**src/rtl/seg7_decoder.sv**
```systemverilog
// rtl/seg7_decoder.sv - active-low 7-segment pattern decoder with stability filter and change counter
module seg7_decoder #(
    parameter int STABLE_CYCLES = 4,
    parameter int CNT_W         = 8
) (
    input  logic             clk,
    input  logic             reset,
    input  logic             en,
    input  logic [6:0]       seg7_in,
    output logic [3:0]       digit,
    output logic             valid,
    output logic             blank,
    output logic             err,
    output logic             update,
    output logic [CNT_W-1:0] change_count
);

    localparam logic [7:0]       S_L     = 8'(STABLE_CYCLES);
    localparam logic [6:0]       ALL_OFF = 7'b1111111;
    localparam logic [CNT_W-1:0] CNT_MAX = '1;

    logic [6:0] sample_q;
    logic [7:0] run_q;
    logic       pending_q;

    logic       match;
    logic [7:0] run_next;
    logic       pending_next;
    logic       dec_hit;
    logic [3:0] dec_val;
    logic       new_valid;
    logic       new_blank;
    logic       new_err;
    logic [3:0] new_digit;
    logic       changed;

    function automatic logic [4:0] decode(input logic [6:0] p);
        logic [4:0] r;
        case (p)
            7'b1000000: r = {1'b1, 4'h0};
            7'b1111001: r = {1'b1, 4'h1};
            7'b0100100: r = {1'b1, 4'h2};
            7'b0110000: r = {1'b1, 4'h3};
            7'b0011001: r = {1'b1, 4'h4};
            7'b0010010: r = {1'b1, 4'h5};
            7'b0000010: r = {1'b1, 4'h6};
            7'b1111000: r = {1'b1, 4'h7};
            7'b0000000: r = {1'b1, 4'h8};
            7'b0011000: r = {1'b1, 4'h9};
            7'b0001000: r = {1'b1, 4'hA};
            7'b0000011: r = {1'b1, 4'hB};
            7'b1000110: r = {1'b1, 4'hC};
            7'b0100001: r = {1'b1, 4'hD};
            7'b0000110: r = {1'b1, 4'hE};
            7'b0001110: r = {1'b1, 4'hF};
            default:    r = {1'b0, 4'h0};
        endcase
        return r;
    endfunction

    always_comb begin
        match    = (seg7_in == sample_q);
        run_next = 8'd1;
        if (match) begin
            run_next = (run_q < S_L) ? run_q + 8'd1 : run_q;
        end
        // A fresh load counts as a transition too, which matters when the threshold is 1.
        pending_next = (run_next == S_L) && (!match || (run_q != S_L));
    end

    always_comb begin
        {dec_hit, dec_val} = decode(sample_q);
        new_valid = dec_hit;
        new_blank = (sample_q == ALL_OFF);
        new_err   = !dec_hit && !new_blank;
        new_digit = dec_hit ? dec_val : digit;
        changed   = {new_valid, new_blank, new_err, new_digit} != {valid, blank, err, digit};
    end

    always_ff @(posedge clk or posedge reset) begin
        if (reset) begin
            sample_q     <= ALL_OFF;
            run_q        <= 8'd0;
            pending_q    <= 1'b0;
            digit        <= 4'h0;
            valid        <= 1'b0;
            blank        <= 1'b0;
            err          <= 1'b0;
            update       <= 1'b0;
            change_count <= '0;
        end else begin
            update <= 1'b0;
            if (en) begin
                sample_q  <= seg7_in;
                run_q     <= run_next;
                pending_q <= pending_next;
                // Commit uses the stored sample, not the pattern arriving on this edge.
                if (pending_q) begin
                    digit <= new_digit;
                    valid <= new_valid;
                    blank <= new_blank;
                    err   <= new_err;
                    if (changed) begin
                        update <= 1'b1;
                        if (change_count != CNT_MAX) begin
                            change_count <= change_count + 1'b1;
                        end
                    end
                end
            end
        end
    end

endmodule
```
**config.mk**
```make
export PLATFORM = asap7
export DESIGN_NAME = seg7_decoder
export DESIGN_NICKNAME = d
export VERILOG_FILES = /design/src/rtl/seg7_decoder.sv
export SDC_FILE = /design/constraint.sdc
export NUM_CORES = 1
export LEC_CHECK = 0
export BUFFER_PORTS_ARGS = -buffer_cell BUFx4_ASAP7_75t_R
export CAP_MARGIN = 20
export CORE_MARGIN = 1.5
export CORE_UTILIZATION = 25
export CORNER = TC
export DETAILED_ROUTE_END_ITERATION = 8
export PLACE_DENSITY = 0.44
export SKIP_CTS_REPAIR_TIMING = 1
export SLEW_MARGIN = 25
export SYNTH_ARGS = -nofsm -noshare
export SYNTH_HDL_FRONTEND = slang
export SYNTH_SLANG_ARGS = --single-unit
```
**constraint.sdc**
```tcl
# times in ps, capacitances in fF
create_clock -name clk -period 505 [get_ports clk]
set_clock_uncertainty 15 [all_clocks]
set_input_delay 25.25 -clock clk [delete_from_list [all_inputs] [get_ports clk]]
set_output_delay 25.25 -clock clk [all_outputs]
set_load 1 [all_outputs]
```
==> impl_metrics.toml, run 1 <==
[sta]
slew_viol_final = 0
period_share_pct = 85.7
slew_headroom_pct = 40.0
tightest_slew_ps = 192
hold_violations = 0
hold_slack_ps = 1.89
rsz0062_at_grt = "no"
fmax_mhz = 2310
min_period_ps = 433
finalSetupTns_ps = 0
setup_viol = 0

[setup_path]
critical_path_required_ps = 528
crit_fanout = 10
cp-start-kind = "flop"
rrSetupSlack_ps = 72
reg2reg_depth = 9
r2r-start = "sample_q[1]"
cp-end-kind = "flop"
r2r_end = "change_count[3]"
crit_arrival_ps = 456
critical_path_class = "flop to flop"

[layout]
drive_above_1_share_pct = 36.8
nFillCells = 588
fin_area_um2 = 37.2
syn_to_final_growth_pct = 22.9
seqCellArea_um2 = 12.1
multiInputGateArea_um2 = 15.5
final_nets = 286
n_antenna_cell = 0

[grt]
grt_overflow_total = 0
grt_pass1_wl_um = 937
grt_use_total_pct = 3.66
grt_max_degree = 23
grt_pass1_vias = 1866

[power_and_ir_drop]
p_per_area_nw_per_um2 = 5040
power.leakage_nw = 28.1
ir_drop_v = 0.00142

[drt]
dr.pass1.iters = 2
drt-m2-wl_um = 250
vias_per_cell = 5.74
m3_length_um = 266
antenna_left = 0
drtIter0Drc = 51
vias = 2048
route.m4.wl_um = 35
drc = 0
postRouteWirelength_um = 567
wire_per_inst_um = 1.59

[clock_tree]
cts.path.max_buffers = 2
cts_tree = "built"
cts_max_level = 2
cts.sinks = 32
clk_latency_ps = 56
clkTransAtPathRegs_ps = 22
cts_buffers = 5
cts-root-buf = "BUFx4"

[placed_design]
hpwl_um = 438
place_area_um2 = 35.3
gp_congestion = 0.508
numPortBuffers = 25

[yosys]
synth_cell_type_count = 41
ys_seq_area_share_pct = 40.0
ys_ff_latch = 32
synth_top_area_share_pct = 40.0
synth_compound_area_share_pct = 18.6
synthArstFlopShare_pct = 100
ys.flop_type = "DFFASRHQNx1"
synthAdderAreaFrac_pct = 0
synthXorXnorAreaFrac_pct = 8.28
yosysTopAreaCell = "DFFASRHQNx1"
synthTopCellsByArea = "DFFASRHQNx1 (40%), OA21x2 (5.7%), INVx1 (4.2%)"
syn_area_um2 = 30.3
syn_inst = 210
syn_area_per_cell_um2 = 0.144
yosys.area_share.simple_pct = 24.3
yosysWarningCount = 1
synth_comb_area_leader = "simple AND/OR/NAND/NOR gates"

[die]
dieArea_um2 = 196
rows = 40
die_w_um = 14.0
core_area_um2 = 118
initial_core_util_pct = 25.6
num_io_pins = 26
die_h_um = 14.0

[status]
status = "finished, final reports clean"

[job]
cap_violations = 0

[min_path]
whs_endpoint = "sample_q[0]"
min-delay-start = "seg7_in[0]"
hold_path.class = "primary input to flop"
whs_path_depth = 3
[logic make-up after synthesis]
group	Yosys count
simple gates	73
compound gates	49
buf+inv	40
flops	32
xor+xnor	15
other cells	1
[flip-flops by register name, indices dropped and copies added (netlist names)]
| register | count |
|---|---|
| digit | 4 |
| blank | 1 |
| pending_q | 1 |
| update | 1 |
| run_q | 8 |
| change_count | 8 |
| sample_q | 7 |
| valid | 1 |
| err | 1 |
[stage by stage]
| step | std cells | worst slack, ps | power (W) | util [%] |
|---|---|---|---|---|
| 5_1_grt | 357 | 59.5 | 0.000196 | 31.4 |
| 3_3_place_gp | 337 | 67.7 | 0.000124 | 29.8 |
| 4_1_cts | 345 | 72.3 | 0.000189 | 30.7 |
| 6_report | 357 | 72.0 | 0.000188 | 31.4 |
| 3_5_place_dp | 337 | 68.7 | 0.000124 | 29.8 |
| 2_1_floorplan | 241 | 96.5 | 0.000115 | - |
[placed cells by master, fill, tap and decap left out, drive strengths merged]
| cell type | Yosys | routed |
|---|---|---|
| AOI211 | 1 | 1 |
| OA211 | 2 | 2 |
| AOI21 | 3 | 3 |
| NAND3 | 1 | 1 |
| AOI221 | 1 | 1 |
| AND2 | 10 | 10 |
| OR3 | 5 | 5 |
| AND5 | 4 | 4 |
| DFFASRHQN | 32 | 32 |
| NAND2 | 12 | 12 |
| OA22 | 1 | 1 |
| AO21 | 13 | 13 |
| OR4 | 7 | 7 |
| XNOR2 | 14 | 14 |
| AO221 | 3 | 3 |
| OR2 | 3 | 3 |
| TIEHI | 1 | 32 |
| OA31 | 2 | 2 |
| AND4 | 7 | 7 |
| AO32 | 2 | 2 |
| XOR2 | 1 | 1 |
| NOR3 | 2 | 2 |
| INV | 30 | 31 |
| AOI22 | 2 | 2 |
| BUF | 10 | 45 |
| OA21 | 17 | 17 |
| NOR2 | 10 | 10 |
| AND3 | 12 | 12 |
| OAI21 | 2 | 2 |
[power by group]
group	switching [W]	leakage (nW)	total (W)	internal [W]
sequential	0.0000106	5.36	0.0000737	0.0000631
clock	0.0000288	1.34	0.0000644	0.0000356
combinational	0.0000221	21.4	0.0000496	0.0000275
[routing by layer]
layer | track usage (%) | up-vias | part of all wire [%]
M3 | 6.79 | 80 | 47
M5 | 1.18 | 0 | 2.8
M7 | 0 | - | 0
M4 | 1.25 | 14 | 6.2
M2 | 8.70 | 1146 | 44
M6 | 0 | 0 | 0
M1 | - | 808 | -
[cell usage after synthesis (2+ instances only)]
cell / instances
OA211x2: 2
AND4x2: 4
AO32x1: 2
NAND2x1: 11
BUFx6f: 7
AND3x1: 8
AOI22x1: 2
OR3x1: 4
INVx1: 29
AND4x1: 3
AO21x1: 12
AND2x2: 8
AND2x4: 2
DFFASRHQNx1: 32
NOR2x1: 10
OAI21x1: 2
OR2x2: 3
OA21x2: 17
XNOR2x1: 7
XNOR2x2: 7
AND3x2: 4
OR4x1: 7
AO221x1: 3
AOI21x1: 3
AND5x1: 4
OA31x2: 2
[how the worst max path moves through the flow]
stage	from	end	depth (start not counted)
finish	sample_q[1]	change_count[3]	9
global route	sample_q[1]	change_count[3]	9
CTS	sample_q[1]	change_count[3]	9
detailed placement	sample_q[1]	change_count[3]	9
global placement	sample_q[5]	change_count[5]	8
floorplan	sample_q[4]	change_count[3]	10
[critical path, stage by stage (launching register included)]
cell and delay, ps:
DFFASRHQNx1 100, AND2x4 40, AND5x1 27, AO21x2 33, OR3x2 43, OA22x2 31, AOI22x1 15, OA31x2 45
AND4x2 42, XNOR2x1 22
[cell type report]
| class | instances | area share, % |
|---|---|---|
| Timing Repair Buffer | 38 | 9.44 |
| Tie cell | 32 | 3.76 |
| Multi-Input combinational cell | 137 | 41.6 |
| Sequential cell | 32 | 32.6 |
| Clock inverter | 1 | 0.274 |
| Tap cell | 80 | 6.27 |
| Clock buffer | 7 | 2.47 |
| Inverter | 30 | 3.56 |
No activity file was read; power rests on OpenSTA's default activity.
==> run 2, diff against run 1 <==
- clock period: 505 -> 410 ps (I/O delays scaled with it)
==> run 2 against run 1 <==
  * The run now ends with negative hold slack unresolved
  * First-iteration DRC count shrank 20%
  * Critical path type unchanged
  * Global-route usage grew 0.087 points
  * Sequential share of layout area shrank 1.8 points
  * Final cell count grew 6.7%
  * Sequential cell count is the same
  * Combinational power grew 46%
  * Critical endpoint is now change_count[5]
  * Maximum frequency grew 6.6%
  * Design area grew 5.9%
==> impl_metrics.toml, run 2 (same netlist as run 1, synthesis figures left out) <==
[die]
num_io_pins = 26
die_h_um = 14.0
initial_core_util_pct = 25.6
die_w_um = 14.0
rows = 40
core_area_um2 = 118
dieArea_um2 = 196

[layout]
fin_util_pct = 33.3
n_antenna_cell = 0
syn_to_final_growth_pct = 30.1
layout_common_cells = "DFFASRHQNx1 (32), TIEHIx1 (32), BUFx4 (30)"
drive_above_1_share_pct = 41.9
fin_area_um2 = 39.4
final_nets = 310
reg_top3 = "change_count: 8 flops, run_q: 8 flops, sample_q: 7 flops"

[grt]
grt_util_m4_pct = 1.21
m2_usage_pct = 8.63
top_usage_layer = "M2"
grt.m3_usage_pct = 7.16
grt_use_total_pct = 3.74
grt_max_degree = 21
grt_pass1_vias = 1979
grt_pass1_wl_um = 962
grt_overflow_total = 0

[job]
cap_violations = 0

[clock_tree]
cts_buffers = 5
cts-root-buf = "BUFx4"
cts_tree = "built"
cts.path.max_buffers = 2
cts.sinks = 32
clkTransAtPathRegs_ps = 23
clk_latency_ps = 56
cts_max_level = 2

[sta]
slew_viol_final = 0
min_period_ps = 406
slew_headroom_pct = 52.4
period_share_pct = 99.1
hold_slack_ps = -0.899
fin_ws_ps = 3.75
hold_violations = 1
fmax_mhz = 2460
setup_viol = 0
rsz0062_at_grt = "yes"
tightest_slew_ps = 152

[status]
status = "complete, but fails checks"
violations = "negative hold slack"

[drt]
wire_per_inst_um = 1.54
m3_length_um = 274
drc = 0
vias = 2170
vias_per_cell = 5.70
dr.pass1.iters = 4
drt-m2-wl_um = 258
antenna_left = 0
postRouteWirelength_um = 585
route.m4.wl_um = 35
drtIter0Drc = 41

[setup_path]
cp-start-kind = "flop"
r2r_end = "change_count[5]"
r2r-start = "sample_q[0]"
critical_path_class = "flop to flop"
crit_fanout = 7
rrSetupSlack_ps = 4
crit_arrival_ps = 429
cp-end-kind = "flop"
critical_path_required_ps = 433
reg2reg_depth = 9

[placed_design]
hpwl_um = 462
numPortBuffers = 25
dpl_worst_slack_ps = 0.801
place_area_um2 = 36.7
gp_congestion = 0.541

[power_and_ir_drop]
power.leakage_nw = 31.3
p_per_area_nw_per_um2 = 6050
ir_drop_v = 0.00169
power_w = 0.000239

[min_path]
hold_path.class = "primary input to asynchronous set/reset pin"
## run 2: changes by cell type in the layout (fill, tap and decap cells not counted)
cell,delta
BUFx6f,+3
BUFx3,+16
BUFx2,+5
## run 2: worst max-delay path, cell delays in order (launching register included)
cell	delay, ps
DFFASRHQNx1	85
AND2x4	34
AND5x1	27
AO21x2	32
OR3x2	41
OA22x2	30
AOI22x1	15
OA31x2	42
AND4x2	41
XNOR2x1	22
## run 2: worst max-delay path by stage
stage / from / end / slack (ps) / cells past startpoint
4_1_cts: sample_q[3] / change_count[6] / 1 / 10
5_1_grt: sample_q[0] / change_count[3] / -7 / 9
2_1_floorplan: sample_q[4] / change_count[3] / 2 / 10
3_3_place_gp: sample_q[0] / change_count[3] / 1 / 9
6_report: sample_q[0] / change_count[5] / 4 / 9
3_5_place_dp: sample_q[3] / change_count[5] / 0.8 / 9
## run 2: power by group
part / switching (W) / internal [W] / leakage, nW
Combinational: 0.0000326 / 0.0000397 / 24.6
Sequential: 0.00000941 / 0.0000777 / 5.36
Clock: 0.0000353 / 0.0000439 / 1.34
Total: 0.0000773 / 0.000161 / 31.3
## run 2: metrics by stage
stage               instances  setup TNS (ps)
finish                    381               0
global route              381           -25.1
CTS                       360               0
detailed placement        352               0
global placement          352               0
floorplan                 241               0
## run 2: routing by layer
layer	share of wire, %	up-vias
M7	0	-
M2	44	1225
M5	2.7	0
M1	-	854
M3	47	74
M4	6.0	17
M6	0	0
## run 2: cell type report
cell class / instances / area (µm²)
Tie cell: 32 / 1.40
Inverter: 30 / 1.33
Timing Repair Buffer: 62 / 5.72
Tap cell: 80 / 2.33
Fill cell: 596 / 79.0
Clock inverter: 1 / 0.102
Clock buffer: 7 / 0.919
Sequential cell: 32 / 12.1
Multi-Input combinational cell: 137 / 15.5
==> run 3, diff against run 2 <==
- ABC_AREA: unset -> 1
- CELL_PAD_IN_SITES_DETAIL_PLACEMENT: unset -> 1
- CELL_PAD_IN_SITES_GLOBAL_PLACEMENT: unset -> 2
- PLACE_DENSITY: 0.44 -> 0.57
- TNS_END_PERCENT: unset -> 10
==> run 3 against run 2 <==
  * Synthesized cell count increased by 43%
  * Sequential share of layout area decreased by 5.9 points
  * Sequential cell count unchanged
  * Critical path type unchanged
  * The run now ends clean
  * Count of clock-buffer cells in the layout unchanged
  * Final cell count increased by 26%
  * Register-to-register slack improved by 5 ps
  * Power decreased by 12%
  * Routed wire length increased by 30%
  * First-iteration DRC count decreased by 24%
  * Design area increased by 24%
==> impl_metrics.toml, run 3 <==
[drt]
dr.pass1.iters = 2
postRouteWirelength_um = 758
drtIter0Drc = 31
wire_per_inst_um = 1.58
vias = 2580
vias_per_cell = 5.39
antenna_left = 0
drc = 0

[yosys]
ys.flop_type = "DFFASRHQNx1"
synth_top_area_share_pct = 30.3
ys_ff_latch = 32
synth.most_common_cell = "NOR2x1"
ys_seq_area_share_pct = 30.3
yosysWarningCount = 1
synth_cell_type_count = 32
syn_area_um2 = 40.0
synthArstFlopShare_pct = 100
synthTopCellsByCount = "NOR2x1 (56), NAND2x1 (34), DFFASRHQNx1 (32)"
syn_area_per_cell_um2 = 0.133
synthTopCellsByArea = "DFFASRHQNx1 (30%), NOR2x1 (12%), NAND2x1 (7.4%)"
yosysTopAreaCell = "DFFASRHQNx1"
syn_inst = 300

[power_and_ir_drop]
ir_drop_v = 0.00107
p_per_area_nw_per_um2 = 4290
power.leakage_nw = 38.1

[layout]
nFillCells = 896
syn_to_final_growth_pct = 22.0
seqCellArea_um2 = 12.1
n_antenna_cell = 0
drive_above_1_share_pct = 31.3
layout_common_cells = "NOR2x1 (56), NAND2x1 (34), DFFASRHQNx1 (32), TIEHIx1 (32), BUFx4 (30)"
multiInputGateArea_um2 = 24.2
reg_top3 = "change_count: 8 flops, run_q: 8 flops, sample_q: 7 flops"
layout_commonest_cell = "NOR2x1"
final_nets = 396

[setup_path]
cp_slowest_cell = "DFFASRHQNx1"
max_stage_delay_ps = 61
cp-end-kind = "flop"
critical_path_required_ps = 433
cp-start-kind = "flop"
cp_num_buf_inv = 3
startpoint = "sample_q[4]"
critical_path_class = "flop to flop"
path_cells = "BUFx3 -> INVx2 -> NOR3x1 -> NAND2x1 -> NAND3x1 -> NOR2x2 -> NAND3x1 -> XOR2x1 -> NOR2x1 -> AOI21x1 -> BUFx3 -> AOI21x1 -> NOR2x1"
r2r-start = "sample_q[4]"
crit_arrival_ps = 425
crit_fanout = 6
critPathTopFamily = "simple AND/OR/NAND/NOR gates"

[clock_tree]
cts_tree = "built"
cts.path.max_buffers = 2
cts_max_level = 2
cts_buffers = 5
cts-root-buf = "BUFx4"
clkTransAtPathRegs_ps = 21
clk_latency_ps = 56
cts.sinks = 32

[sta]
hold_slack_ps = 1.80
setup_viol = 0
tightest_slew_ps = 141
period_share_pct = 97.9
fin_ws_ps = 8.66
slew_viol_final = 0
hold_violations = 0
fmax_mhz = 2490
min_period_ps = 401
slew_headroom_pct = 56.0
rsz0062_at_grt = "yes"

[grt]
grt_overflow_total = 0
grt_max_degree = 21
grt_pass1_vias = 2479
grt_use_total_pct = 3.96
grt_pass1_wl_mm = 1.25

[job]
cap_violations = 0

[placed_design]
numPortBuffers = 25
dpl_worst_slack_ps = -7.60
gp_congestion = 0.530
hpwl_um = 627

[status]
status = "finished, final reports clean"

[die]
dieArea_um2 = 245
die_h_um = 15.7
rows = 46
core_area_um2 = 157
initial_core_util_pct = 25.5
die_w_um = 15.7
num_io_pins = 26

[min_path]
hold_path.class = "primary input to asynchronous set/reset pin"
==> run 3: kinds of logic (layout without fill, tap and decap cells) <==
logic type,count (synthesis),count (layout),synth area share (%)
buffers and inverters,51,107,9.04
DFF,32,32,30.3
other,1,32,0.109
and+or+nand+nor,147,147,39.4
AOI/OAI and AO/OA,54,54,15.1
xor gates and xnor gates,15,15,6.05
==> run 3: per-layer routing <==
layer  routed length, µm  GRT usage (%)  up-vias
M1                     -              -     1083
M2                   335           9.12     1421
M3                   365           7.58       60
M4                    40           1.51       16
M5                    16           1.05        0
M6                     0              0        0
M7                     0              0        -
==> run 3: power by group <==
part	leakage [nW]	switching, W	internal [W]
Clock	1.05	0.0000332	0.0000355
Combinational	32.0	0.0000463	0.0000301
Sequential	5.01	0.00000193	0.0000623
==> run 3: final cells by class <==
cell class / count / area share, %
Timing Repair Buffer: 59 / 11.3
Sequential cell: 32 / 24.8
Tie cell: 32 / 2.87
Clock buffer: 7 / 1.61
Tap cell: 92 / 5.49
Inverter: 40 / 4.09
Clock inverter: 1 / 0.149
Multi-Input combinational cell: 216 / 49.6
==> run 3: worst paths after layout <==
path / depth (start not counted) / endpoint / slack (ps)
worst max-delay path: 13 / change_count[1] / 9
worst min-delay path: 3 / run_q[0] / 2
worst max register to register: 13 / change_count[1] / 9
worst min register to register: 1 / run_q[5] / 40
max in group asynchronous: 4 / update / 282
min in group clk: 4 / sample_q[5] / 12
==> run 3: stage by stage <==
| step | std cells | instance area (µm²) | utilization [%] | setup TNS (ps) | total power (W) |
|---|---|---|---|---|---|
| 2_1_floorplan | 331 | 41.4 | - | 0 | 0.000131 |
| 3_3_place_gp | 450 | 46.4 | 29.6 | -29.5 | 0.000140 |
| 3_5_place_dp | 450 | 46.4 | 29.6 | -23.7 | 0.000140 |
| 4_1_cts | 458 | 47.3 | 30.1 | -6.41 | 0.000210 |
| 5_1_grt | 479 | 48.8 | 31.1 | -46.3 | 0.000220 |
| 6_report | 479 | 48.8 | 31.1 | 0 | 0.000210 |
==> run 3: worst min-delay path, cell delays in order <==
cell,delay [ps]
BUFx2,15
BUFx4,24
INVx1,53
